**src/rtl/tx_scheduler.sv**
```systemverilog
// rtl/tx_scheduler.sv - two-client arbiter feeding the tx frame buffer, start strobe and end/timeout wait
// Grants one client, writes length header plus payload, starts tx, then holds a guard gap.
module tx_scheduler #(
  parameter int          MAX_LEN      = 122,
  parameter int          ARB_MODE     = 0,
  parameter int          GUARD        = 16,
  parameter logic [23:0] TIMEOUT      = 24'd1000000,
  parameter logic [2:0]  TX_EVENT_END = 3'd1
) (
  input  logic        clk,
  input  logic        reset,
  input  logic [1:0]  i_req,
  input  logic [13:0] i_len,
  input  logic [15:0] i_data,
  input  logic [1:0]  i_valid,
  output logic [1:0]  o_ready,
  output logic [1:0]  o_gnt,
  output logic [1:0]  o_done,
  output logic        o_err,
  output logic        o_busy,
  output logic        o_buf_w_en,
  output logic [6:0]  o_buf_w_addr,
  output logic [7:0]  o_buf_byte,
  output logic        o_start,
  input  logic [2:0]  i_ev,
  input  logic        i_ev_sig
);

  typedef enum logic [2:0] {
    S_IDLE,
    S_HDR,
    S_LOAD,
    S_START,
    S_WAIT_END,
    S_GUARD
  } state_t;

  localparam logic [6:0]  MAX_L      = 7'(MAX_LEN);
  localparam logic [7:0]  GUARD_LAST = 8'(GUARD - 1);
  localparam logic [23:0] TO_LAST    = TIMEOUT - 24'd1;

  state_t      state, state_n;
  logic [6:0]  len_q, len_n;
  logic [6:0]  cnt, cnt_n;
  logic [23:0] tcnt, tcnt_n;
  logic [7:0]  gcnt, gcnt_n;
  logic        last_q, last_n;
  logic [1:0]  gnt_n, done_n;
  logic        err_n, w_en_n, start_n, busy_n;
  logic [6:0]  addr_n;
  logic [7:0]  byte_n;
  logic        win;
  logic        sel;

  // index of the granted client; o_gnt is one-hot while a transaction is live
  assign sel     = o_gnt[1];
  assign o_ready = o_gnt & {2{state == S_LOAD}};

  always_comb begin
    state_n = state;
    len_n   = len_q;
    cnt_n   = cnt;
    tcnt_n  = tcnt;
    gcnt_n  = gcnt;
    last_n  = last_q;
    gnt_n   = o_gnt;
    done_n  = 2'b00;
    err_n   = 1'b0;
    w_en_n  = 1'b0;
    addr_n  = o_buf_w_addr;
    byte_n  = o_buf_byte;
    start_n = 1'b0;
    win     = 1'b0;
    case (state)
      S_IDLE: begin
        if (|i_req) begin
          if (&i_req) win = (ARB_MODE == 1) ? ~last_q : 1'b0;
          else        win = i_req[1];
          gnt_n   = win ? 2'b10 : 2'b01;
          len_n   = win ? i_len[13:7] : i_len[6:0];
          state_n = S_HDR;
        end
      end
      S_HDR: begin
        if (len_q == 7'd0 || len_q > MAX_L) begin
          done_n  = o_gnt;
          err_n   = 1'b1;
          gnt_n   = 2'b00;
          last_n  = sel;
          gcnt_n  = 8'd0;
          state_n = S_GUARD;
        end else begin
          // header carries the payload length plus the two FCS bytes
          w_en_n  = 1'b1;
          addr_n  = 7'd0;
          byte_n  = {1'b0, len_q} + 8'd2;
          cnt_n   = 7'd1;
          state_n = S_LOAD;
        end
      end
      S_LOAD: begin
        if (i_valid[sel] && o_ready[sel]) begin
          w_en_n = 1'b1;
          addr_n = cnt;
          byte_n = sel ? i_data[15:8] : i_data[7:0];
          cnt_n  = cnt + 7'd1;
          if (cnt == len_q) state_n = S_START;
        end
      end
      S_START: begin
        start_n = 1'b1;
        tcnt_n  = 24'd0;
        state_n = S_WAIT_END;
      end
      S_WAIT_END: begin
        tcnt_n = tcnt + 24'd1;
        // a real end event takes precedence over a coincident timeout
        if (i_ev_sig && i_ev == TX_EVENT_END) begin
          done_n  = o_gnt;
          gnt_n   = 2'b00;
          last_n  = sel;
          gcnt_n  = 8'd0;
          state_n = S_GUARD;
        end else if (tcnt == TO_LAST) begin
          done_n  = o_gnt;
          err_n   = 1'b1;
          gnt_n   = 2'b00;
          last_n  = sel;
          gcnt_n  = 8'd0;
          state_n = S_GUARD;
        end
      end
      S_GUARD: begin
        if (gcnt == GUARD_LAST) state_n = S_IDLE;
        else                    gcnt_n  = gcnt + 8'd1;
      end
      default: state_n = S_IDLE;
    endcase
    busy_n = (state_n != S_IDLE);
  end

  always_ff @(posedge clk or posedge reset) begin
    if (reset) begin
      state        <= S_IDLE;
      len_q        <= 7'd0;
      cnt          <= 7'd0;
      tcnt         <= 24'd0;
      gcnt         <= 8'd0;
      last_q       <= 1'b0;
      o_gnt        <= 2'b00;
      o_done       <= 2'b00;
      o_err        <= 1'b0;
      o_busy       <= 1'b0;
      o_buf_w_en   <= 1'b0;
      o_buf_w_addr <= 7'd0;
      o_buf_byte   <= 8'd0;
      o_start      <= 1'b0;
    end else begin
      state        <= state_n;
      len_q        <= len_n;
      cnt          <= cnt_n;
      tcnt         <= tcnt_n;
      gcnt         <= gcnt_n;
      last_q       <= last_n;
      o_gnt        <= gnt_n;
      o_done       <= done_n;
      o_err        <= err_n;
      o_busy       <= busy_n;
      o_buf_w_en   <= w_en_n;
      o_buf_w_addr <= addr_n;
      o_buf_byte   <= byte_n;
      o_start      <= start_n;
    end
  end

endmodule

```
**config.mk**
```make
export PLATFORM = asap7
export DESIGN_NAME = tx_scheduler
export DESIGN_NICKNAME = d
export VERILOG_FILES = /design/src/rtl/tx_scheduler.sv
export SDC_FILE = /design/constraint.sdc
export NUM_CORES = 1
export LEC_CHECK = 0
export ABC_AREA = 1
export BUFFER_PORTS_ARGS = -buffer_cell BUFx2_ASAP7_75t_R
export CORE_MARGIN = 0.75
export CORE_UTILIZATION = 55
export CORNER = TC
export CTS_CLUSTER_DIAMETER = 25
export CTS_CLUSTER_SIZE = 16
export DETAILED_ROUTE_END_ITERATION = 8
export PLACE_DENSITY = 0.75
export SLEW_MARGIN = 0
export SYNTH_ARGS = -nofsm -noshare
export SYNTH_HDL_FRONTEND = slang
export SYNTH_SLANG_ARGS = --single-unit
```
**constraint.sdc**
```tcl
# times in ps, capacitances in fF
create_clock -name clk -period 525 [get_ports clk]
set_clock_uncertainty 5 [all_clocks]
set_input_delay 26.25 -clock clk [delete_from_list [all_inputs] [get_ports clk]]
set_output_delay 26.25 -clock clk [all_outputs]
set_load 1 [all_outputs]
```
# After elaboration in Yosys (flattened, before gate mapping)
# Cells that the tools add are included.
dict set report classes {
  add_sub_neg 4
  n_lt_le_gt_ge 2
  eq_ne 15
  n_mux 50
  n_bitwise 1
  reduce_logical 16
}
# cell count
set op_table {}
lappend op_table {{$mux 8} 7}
lappend op_table {{$pmux 24 s2} 1}
lappend op_table {{$mux 7} 5}
lappend op_table {{$pmux 7 s2} 2}
lappend op_table {{$add 24x1->24 const B} 1}
lappend op_table {{$eq 24x20->1 const B} 1}
lappend op_table {{$pmux 8 s3} 1}
lappend op_table {{$mux 3} 7}
lappend op_table {{$pmux 3 s6} 1}
lappend op_table {{$mux 2} 8}
lappend op_table {{$pmux 8 s2} 1}
lappend op_table {{$mux 1} 13}
lappend op_table {{$reduce_bool 3->1} 3}
lappend op_table {{$add 7x2->8 const B} 1}
lappend op_table {{$add 8x1->8 const B} 1}
lappend op_table {{$eq 8x4->1 const B} 1}
lappend op_table {{$ne 2x2->1 const B} 4}
lappend op_table {{$reduce_and 4->1} 2}
lappend op_table {{$add 7x1->7 const B} 1}
lappend op_table {{$eq 7x7->1} 1}
lappend op_table {{$gt 7x7->1 const B} 1}
lappend op_table {{$logic_not 7->1} 1}
lappend op_table {{$eq 3x1->1 const B} 2}
lappend op_table {{$eq 3x2->1 const B} 2}
lappend op_table {{other kinds (15)} 20}
dict set report word_totals {
  ff_bits 72
  inputBits 40
}

# Longest topological paths before layout
# Gate-level depths: netlist of run 1.
dict set report depth {
  word_depth 8
  ltp_mapped 10
}

# Worst setup path before layout of run 1
# Ideal clock, no wire load.
dict set report synth_path {
  kind {register to register}
  startpoint {register tcnt[8]}
  endpoint {register gcnt[1]}
  setup_ps 28.6
  t_arrival_ps 264.9
  required_time_ps 491.4
  path_slack_ps 226.5
  path_stages_with_launch 10
  synth_period_minus_slack_ps 298.5
  cell_sequence {DFFASRHQNx1 > INVx1 > NOR2x1 > NAND2x1 > NOR2x1 > NAND2x1 > OAI21x1 > OAI21x1 > NOR2x2 > OAI21x1}
}
dict set report synth_between {
  elab_chain_cells 3
}
# element line
set synth_lines {}
lappend synth_lines {{start, declared} 45} ;# logic [23:0] tcnt, tcnt_n;
lappend synth_lines {{start signal, assigned} 162} ;# tcnt <= tcnt_n;
lappend synth_lines {{$eq 24x20->1} 124} ;# end else if (tcnt == TO_LAST) begin
lappend synth_lines {{$ne 3x3->1 (no line)} -}
lappend synth_lines {{$reduce_and 4->1 (no line)} -}
lappend synth_lines {{end signal, assigned} 163} ;# gcnt <= gcnt_n;
lappend synth_lines {{end, declared} 46} ;# logic [7:0] gcnt, gcnt_n;
# Every way passes these cells.
# A chain may end at the register's enable or synchronous reset.

# Worst setup path in the final report of run 1
dict set report layout_path {
  startpoint {register o_gnt[1]}
  endpoint {register cnt[5]}
}
dict set report layout_between {
  elab_chain_cells 6
}
# element line
set layout_lines {}
lappend layout_lines {{start, declared} 17} ;# output logic [1:0] o_gnt,
lappend layout_lines {{start signal, assigned} 165} ;# o_gnt <= gnt_n;
lappend layout_lines {{$and 2x2->2} 57} ;# assign o_ready = o_gnt & {2{state == S_LOAD}};
lappend layout_lines {{$mux 1 (implied by the code) (2 in series)} 102} ;# if (i_valid[sel] && o_ready[sel]) begin
lappend layout_lines {{$logic_and 1x1->1 (*)} 102}
lappend layout_lines {{$ne 2x1->1 (no line) (*)} -}
lappend layout_lines {{$reduce_and 3->1 (no line) (*)} -}
lappend layout_lines {{end signal, assigned} 161} ;# cnt <= cnt_n;
lappend layout_lines {{end, declared} 44} ;# logic [6:0] cnt, cnt_n;
# Every way passes the cells marked *; elsewhere a longest branch is shown, timed or not. The select of a mux whose other input is x is not followed.

==> impl_metrics.tcl, run 1 <==
set metrics [dict create \
    nets 725 \
    drive_gt1_share_pct 22.8 \
    start_kind "register" \
    synth.top_cell.area_share_pct 39.3 \
    max_stage_delay_ps 93 \
    die_area_um2 162 \
    num_vias 4927 \
    path_clk_slew_ps 23 \
    avgRoutedWirePerCell_um 1.68 \
    cts_made_buffers 9 \
    period_needed_ps 404 \
    crit_path_cell_trace "INVx1, AO21x1, OAI21x1, NAND2x2, NAND2x1, AOI22x1" \
    viasPerCell 6.38 \
    die_h_um 12.7 \
    clockRootBuffer "BUFx4" \
    grt_use_total_pct 10.2 \
    crit_required_ps 563 \
    drt-initial-drc-count 138 \
    ys_seq_elements 72 \
    dpl.hpwl_um 987 \
    slowest_stage "DFFASRHQNx1" \
    routabilityCongestion 0.559 \
    power.density_mw_per_mm2 8150 \
    place_area_um2 78.1 \
    grt_max_degree 55 \
    grt_overflow 0 \
    min_path_type "input port to asynchronous set/reset pin" \
    antenna_left 0 \
    clockBufferDepth 2 \
    start_util_pct 56.1 \
    hold_violations 0 \
    drv_slew 0 \
    max_freq_mhz 2480 \
    port-buffer-count 64 \
    grt_pass1_wl_um 2160 \
    synth-seq-area-share_pct 39.3 \
    vdd_drop_max_mv 5.00 \
    fp-row-count 41 \
    synthCells 549 \
    ys_types 32 \
    clk_latency_ps 64 \
    rsz0062_at_grt "no" \
    yosysWarnings 1 \
    slew_headroom_pct 18.1 \
    multi_input_comb_area_um2 36.7 \
    grt_pass1_vias 4700 \
    stdcell_area_um2 80.4 \
    antenna_cells 0 \
    die_width_um 12.7 \
    yosys.area.top_type "DFFASRHQNx1" \
    tightest_slew_ps 262 \
    cts_setup_buffers 0 \
    htreeDepth 3 \
    synthToLayoutAreaGrowth_pct 15.9 \
    worstPathMaxFanout 41 \
    first_pass_iters 2 \
    syn_area_um2 69.4 \
    tns_ps 0 \
    place_ws_ps 130 \
    cts_resized 0 \
    end_kind "register" \
    max-cap-violations 0 \
    period_share_pct 76.9 \
    status "finished, final reports clean" \
    synth-async-reset-ratio_pct 100 \
    leakage_nw 56.4 \
    drc 0 \
    path_class "register to register" \
    coreArea_um2 124 \
    synth_area_per_cell_um2 0.126 \
    fin_total_pwr_uw 655 \
    wirelength_um 1300 \
    regArea_um2 27.3 \
    clock-sinks 72 \
    synth_area_leaders "DFFASRHQNx1, NOR2x1, NAND2x1" \
    tritoncts "built" \
    fill_cells 681 \
    setup_ws_ps 122 \
    cp.arrival_ps 441 \
    synth_ff_type "DFFASRHQNx1" \
    setup_violations 0 \
    reg2regPathDepth 6 \
    io_pins 65 \
]
logic make-up (layout without fill, tap and decap cells):
group                     after synthesis  after routing  synth area share (%)
DFF                                    72             72                  39.3
xor gates and xnor gates               12             12                  2.77
and+or+nand+nor                       243            243                  32.4
buffers and inverters                 103            173                  7.69
other                                   1             72                0.0630
AOI/OAI and AO/OA                     118            118                  17.7
critical path, delay by kind of cell (launching register included):
kind                   cells  cell delay [ps]
AND/OR/NAND/NOR            2              125
buffers and inverters      1               68
AO/OA/AOI/OAI              3               80
flip-flops                 1               93
path summary, 6_finish.rpt:
kind / start / end / slack [ps]
worst min register to register: gcnt[2] / gcnt[2] / 52
worst min-delay path: reset / o_buf_w_en / 3
worst max-delay path: o_gnt[1] / cnt[5] / 122
worst max register to register: o_gnt[1] / cnt[5] / 122
min in group clk: i_len[11] / len_q[4] / 8
max in group asynchronous: reset / o_gnt[1] / 388
layout by cell type, fill, tap and decap left out:
master,count
AND3x1,31
AOI211x1,1
AO22x1,2
BUFx2,74
OR3x1,10
OA211x2,1
BUFx10,2
BUFx3,2
NOR3x1,2
XNOR2x2,8
NOR2x2,3
AND3x2,1
BUFx4,9
OA21x2,6
BUFx8,1
DFFASRHQNx1,72
INVx1,80
OR4x1,1
INVx2,4
AND4x1,11
AND2x4,2
NAND2x1,62
AO21x1,58
TIEHIx1,72
NAND2x2,2
NOR2x1,74
NAND3x1,7
INVx4,1
AOI21x1,13
XOR2x2,4
AO32x1,3
AOI22x1,7
OAI21x1,27
AND2x2,37
cells in the mapped netlist (all sizes together) (6+ instances only):
cell type,n
INV,84
NOR2,77
DFFASRHQN,72
NAND2,64
AO21,58
AND2,39
AND3,32
OAI21,27
BUF,19
AOI21,13
AND4,11
OR3,10
XNOR2,8
AOI22,7
NAND3,7
OA21,6
report_power, final:
part,internal [mW],total (mW),switching (mW)
combinational,0.141,0.325,0.184
sequential,0.169,0.214,0.0454
clock,0.0594,0.116,0.0564
total,0.369,0.655,0.286
flip-flops by register name, summed over array words and instances (netlist names):
name and count:
o_start 1, o_done 2, o_buf_w_addr 7, tcnt 24
o_buf_w_en 1, gcnt 8, o_busy 1, state 3
cnt 7, o_err 1, o_gnt 2, len_q 7
o_buf_byte 8
layer usage:
layer | up-vias | wire, um | global-route usage [%]
M7 | - | 0 | 0
M6 | 0 | 0 | 0
M5 | 0 | 40 | 3.67
M4 | 45 | 99 | 2.01
M3 | 234 | 682 | 21.4
M2 | 2692 | 477 | 22.9
M1 | 1956 | - | -
cell type report:
cell class	count	share of cell area, %
Multi-Input combinational cell	373	45.6
Sequential cell	72	33.9
Timing Repair Buffer	73	6.65
Inverter	84	4.64
Tie cell	72	3.92
Tap cell	82	2.97
Clock buffer	15	2.14
Clock inverter	1	0.109
through the flow:
step                      hold WS, ps  utilization (%)  std cells
after floorplan                  48.2                -        620
after global placement           51.5             63.1        749
after detailed placement         51.9             63.1        749
after CTS                        6.08             65.0        772
after global routing             5.21             65.0        772
final                            3.31             65.0        772
timing repair:
action	CTS	global route
setup endpoints to repair	0	0
hold endpoints to repair	7	0
hold buffers	7	0
(Power assumes the default switching activity.)
==> run 2: changes to the inputs <==
Settings changed: ABC_AREA 1 to 0, CORE_UTILIZATION 55 to 53, PLACE_DENSITY 0.75 to 0.76.
Clock period 525 ps to 330 ps, I/O delays scaled along.
==> impl_metrics.tcl, run 2 <==
set metrics [dict create \
    status "finished with violations" \
    violations "negative hold slack, negative setup slack" \
    synthCells 471 \
    synthTopCellsByCount "INVx1, DFFASRHQNx1, AO21x1, AND3x1, OR3x1" \
    fin_util_pct 68.6 \
    intPower_uw 670 \
    synthToLayoutAreaGrowth_pct 25.5 \
    synth-async-reset-ratio_pct 100 \
    period_needed_ps 335 \
    max-cap-violations 0 \
    die_area_um2 152 \
    yosysWarnings 1 \
    coreArea_um2 114 \
    worstPathMaxFanout 4 \
    period_share_pct 102 \
    power.density_mw_per_mm2 14000 \
    avgRoutedWirePerCell_um 1.58 \
    path_class "register to register" \
    viasPerCell 6.53 \
    synth_area_per_cell_um2 0.132 \
    drv_slew 0 \
    grt_pass1_wl_um 1960 \
    grt_use_total_pct 9.74 \
    synth_most_common_cell "INVx1" \
    port-buffer-count 64 \
    drc 0 \
    synth_ff_type "DFFASRHQNx1" \
    start_kind "register" \
    setup_violations 1 \
    clockBufferDepth 2 \
    r2r_slack_ps -5 \
    dr_wl_m3_um 582 \
    vdd_drop_max_mv 7.73 \
    htreeDepth 3 \
    nets 699 \
    switching_share_pct 38.5 \
    clkPwrFrac_pct 17.3 \
    grt_pass1_vias 4507 \
    seqPwrFrac_pct 29.3 \
    grt_max_degree 73 \
    cp.arrival_ps 387 \
    clock-sinks 72 \
    wl_m4_um 107 \
    reg2regPathDepth 6 \
    cts_made_buffers 9 \
    tritoncts "built" \
    die_h_um 12.3 \
    routabilityCongestion 0.565 \
    rr_endpoint "tcnt[23]" \
    rsz0062_at_grt "yes" \
    largest-register "tcnt" \
    start_util_pct 54.7 \
    mostFrequentLayoutCells "BUFx2, INVx1, DFFASRHQNx1, TIEHIx1, BUFx3" \
    wirelength_um 1180 \
    antenna_left 0 \
    hold_violations 9 \
    slew_headroom_pct 61.1 \
    fp-row-count 39 \
    synth-seq-area-share_pct 43.9 \
    largest_register_ffs 24 \
    first_pass_iters 3 \
    place_area_um2 74.0 \
    hold_slack_ps -1.11 \
    max_freq_mhz 2980 \
    min_path_type "input port to asynchronous set/reset pin" \
    dpl.hpwl_um 906 \
    ys_types 30 \
    num_vias 4847 \
    io_pins 65 \
    yosys.area.top_type "DFFASRHQNx1" \
    crit_start "tcnt[3]" \
    synth.top_cell.area_share_pct 43.9 \
    drive_gt1_share_pct 35.1 \
    die_width_um 12.3 \
    switchingPower_uw 419 \
    drt-initial-drc-count 87 \
    grt_overflow 0 \
    leakage_nw 60.8 \
    r2r-start "tcnt[3]" \
    pwr-share-comb_pct 53.4 \
    tightest_slew_ps 125 \
    syn_area_um2 62.2 \
    reg_top3 "tcnt x24, gcnt x8, o_buf_byte x8" \
    clockRootBuffer "BUFx4" \
    crit_required_ps 382 \
    m2_length_um 441 \
    end_kind "register" \
    ys_seq_elements 72 \
    path_clk_slew_ps 23 \
    synth_area_leaders "DFFASRHQNx1, AO21x1, INVx1" \
    antenna_cells 0 \
    final_common_cell "BUFx2" \
    setup_ws_ps -5.09 \
    stdcell_area_um2 78.0 \
    clk_latency_ps 63 \
]
run 2: cell types whose count changed in the layout (fill, tap and decap cells not counted), moves of 7 or more:
| cell | delta |
|---|---|
| AO21x1 | -9 |
| AOI21x1 | -9 |
| AND2x2 | -23 |
| NOR2x1 | -61 |
| NAND2x1 | -34 |
| OR4x1 | +10 |
| OR3x1 | +19 |
| BUFx3 | +49 |
| OA21x2 | +19 |
| OA211x2 | +14 |
| OR2x2 | +13 |
| AOI22x1 | -7 |
run 2: what timing repair did:
action,4_1_cts,5_1_grt
hold buffers,12,2
resized for setup,0,2
hold endpoints to repair,80,2
setup buffers,1,10
pin swaps,3,2
setup endpoints to repair,5,8
run 2: area by class of cell:
cell class / count / area (um^2)
Multi-Input combinational cell: 296 / 29.5
Fill cell: 614 / 35.7
Tie cell: 72 / 3.15
Sequential cell: 72 / 27.3
Inverter: 76 / 3.35
Clock inverter: 3 / 0.248
Clock buffer: 13 / 1.68
Tap cell: 78 / 2.27
Timing Repair Buffer: 132 / 10.6
run 2: cells by family after synthesis:
| family | after synthesis | synth area share, % |
|---|---|---|
| AOI/OAI and AO/OA | 124 | 20.5 |
| other | 1 | 0.0703 |
| xor gates and xnor gates | 11 | 2.84 |
| DFF | 72 | 43.9 |
| buffers and inverters | 102 | 8.74 |
| and+or+nand+nor | 161 | 23.9 |
run 2: how the worst max path moves through the flow:
stage | endpoint | slack, ps | cells after the start
finish | tcnt[23] | -5 | 6
global route | tcnt[23] | -12 | 6
CTS | tcnt[23] | -5 | 6
detailed placement | tcnt[23] | -16 | 6
global placement | tcnt[23] | -7 | 6
floorplan | tcnt[23] | -65 | 9
run 2: critical path, stage by stage, from the launching register on:
cell,delay (ps)
DFFASRHQNx1,64
OR4x2,49
OR5x1,44
OR5x1,54
OR4x1,51
OA211x2,36
AO21x2,26
run 2: power by group through the flow:
| stage | registers [mW] | logic (mW) | clock network (mW) |
|---|---|---|---|
| floorplan | 0.313 | 0.454 | 0 |
| global placement | 0.325 | 0.549 | 0 |
| detailed placement | 0.327 | 0.555 | 0 |
| CTS | 0.321 | 0.559 | 0.192 |
| global route | 0.323 | 0.608 | 0.199 |
| finish | 0.319 | 0.582 | 0.189 |
run 2: stage by stage:
stage / TNS, ps / setup slack [ps] / total power [mW] / std cells
final: -5.09 / -5.09 / 1.09 / 742
after detailed placement: -29.8 / -15.9 / 0.882 / 701
after CTS: -4.52 / -4.52 / 1.07 / 730
after global placement: -8.14 / -7.38 / 0.874 / 701
after floorplan: -187 / -64.5 / 0.768 / 542
after global routing: -12.5 / -12.1 / 1.13 / 742
run 2: layer usage:
layer  track usage (%)  share of wire (%)  up-vias
M1                   -                  -     1894
M2                23.0                 38     2611
M3                19.8                 50      291
M4                2.04                9.1       51
M5                2.99                3.7        0
M6                   0                  0        0
M7                   0                  0        -
==> run 3: changes to the inputs <==
Settings changed: CORE_UTILIZATION 53 to 52, CTS_CLUSTER_DIAMETER 25 to unset, PLACE_DENSITY 0.76 to 0.74.
==> impl_metrics.tcl, run 3 (synthesized netlist as in run 2, its figures left out) <==
set metrics [dict create \
    status "finished with violations" \
    violations "negative setup slack" \
    m2_length_um 448 \
    dr_wl_m3_um 610 \
    period_share_pct 100 \
    clockBufferDepth 2 \
    setup_violations 1 \
    routabilityCongestion 0.562 \
    largest_register_ffs 24 \
    min_path_type "input port to register" \
    grt_overflow 0 \
    path_buf_inv 0 \
    start_util_pct 52.8 \
    multi_input_comb_area_um2 29.5 \
    r2r-start "tcnt[3]" \
    hold_slack_ps 1.88 \
    num_vias 4837 \
    cp.depth 6 \
    start_kind "register" \
    hold_violations 0 \
    period_needed_ps 331 \
    critical_path.top_delay_family "simple AND/OR/NAND/NOR gates" \
    die_area_um2 155 \
    clock-sinks 72 \
    coreArea_um2 118 \
    stdcell_area_um2 77.9 \
    wirelength_um 1210 \
    place_area_um2 74.1 \
    setup_ws_ps -1.43 \
    nets 696 \
    grt_pass1_wl_um 1970 \
    cts_resized 0 \
    antenna_left 0 \
    die_width_um 12.4 \
    clk_latency_ps 64 \
    clockRootBuffer "BUFx4" \
    regArea_um2 27.3 \
    crit_path_cell_trace "OR4x2, OR5x1, OR5x1, OR4x1, OA211x2, AO21x2" \
    dpl.hpwl_um 918 \
    fp-row-count 40 \
    reg2regPathDepth 6 \
    grt_max_degree 73 \
    worstPathMaxFanout 4 \
    cts_made_buffers 9 \
    wl_m4_um 115 \
    drv_slew 0 \
    io_pins 65 \
    path_class "register to register" \
    antenna_cells 0 \
    vdd_drop_max_mv 8.61 \
    slowest_stage "DFFASRHQNx1" \
    max-cap-violations 0 \
    max_stage_delay_ps 63 \
    tns_ps -1.43 \
    drt-initial-drc-count 79 \
    highest_layer "M5" \
    fill_cells 649 \
    path_common_cell "OR5x1" \
    drc 0 \
    first_pass_iters 3 \
    reg_top3 "tcnt x24, gcnt x8, o_buf_byte x8" \
    slew_headroom_pct 54.2 \
    fin_total_pwr_mw 1.10 \
    die_h_um 12.4 \
    max_freq_mhz 3020 \
    leakage_nw 60.5 \
    port-buffer-count 64 \
    drive_gt1_share_pct 34.6 \
    path_clk_slew_ps 23 \
    mostFrequentLayoutCells "BUFx2, INVx1, DFFASRHQNx1, TIEHIx1, AO21x1" \
    final_common_cell "BUFx2" \
    tightest_slew_ps 147 \
    rsz0062_at_grt "yes" \
    place_ws_ps -1.30 \
    crit_start "tcnt[3]" \
    crit_end "tcnt[23]" \
    largest-register "tcnt" \
    end_kind "register" \
    cp.arrival_ps 385 \
    grt_use_total_pct 9.88 \
    viasPerCell 6.53 \
    synthToLayoutAreaGrowth_pct 25.2 \
    r2r_slack_ps -1 \
    tritoncts "built" \
    htreeDepth 3 \
    rr_endpoint "tcnt[23]" \
    crit_required_ps 384 \
    grt_pass1_vias 4438 \
    power.density_mw_per_mm2 14100 \
    avgRoutedWirePerCell_um 1.63 \
]
run 3: worst min-delay path, cell delays in order:
cell     delay (ps)
BUFx2            23
NAND2x1          31
OAI22x1          14
run 3: metal layers:
layer / up-vias / track usage [%]
M6: 0 / 0
M4: 49 / 2.16
M5: 0 / 2.83
M3: 289 / 19.8
M2: 2611 / 23.9
M1: 1888 / -
M7: - / 0
run 3: timing repair:
action                                 in CTS  in global routing
endpoints found under the hold margin      80                  2
hold buffers                               15                  2
setup buffers                               1                  5
setup endpoints to repair                   1                  6
cloned                                      0                  0
run 3: layout make-up:
| class | count | share of cell area, % |
|---|---|---|
| well taps | 80 | 2.99 |
| tie cells | 72 | 4.04 |
| multi-input cells | 296 | 37.8 |
| clock inverters | 2 | 0.225 |
| flip-flops and latches | 72 | 35.0 |
| repair buffers | 129 | 13.1 |
| inverters | 76 | 4.29 |
| clock buffers | 14 | 2.45 |
run 3: per-stage QoR:
stage	instances	util (%)
detailed placement	702	62.9
floorplan	542	-
CTS	734	65.6
finish	741	66.1
global route	741	66.1
global placement	702	62.9
run 3: worst min path at each step:
stage                     depth (start not counted)              end             from  slack [ps]
final                                             3         o_gnt[1]         i_req[1]           2
after global routing                              4         len_q[3]         i_len[3]           2
after CTS                                         4         len_q[3]        i_len[10]         0.3
after detailed placement                          1  o_buf_w_addr[2]  o_buf_w_addr[2]          52
after global placement                            1  o_buf_w_addr[1]  o_buf_w_addr[1]          52
after floorplan                                   2         len_q[1]         i_len[1]          40
run 3: where the power goes:
group	switching, mW	leakage (nW)	internal [mW]
Sequential	0.0461	11.1	0.272
Combinational	0.279	46.6	0.292
Clock	0.0934	2.75	0.113
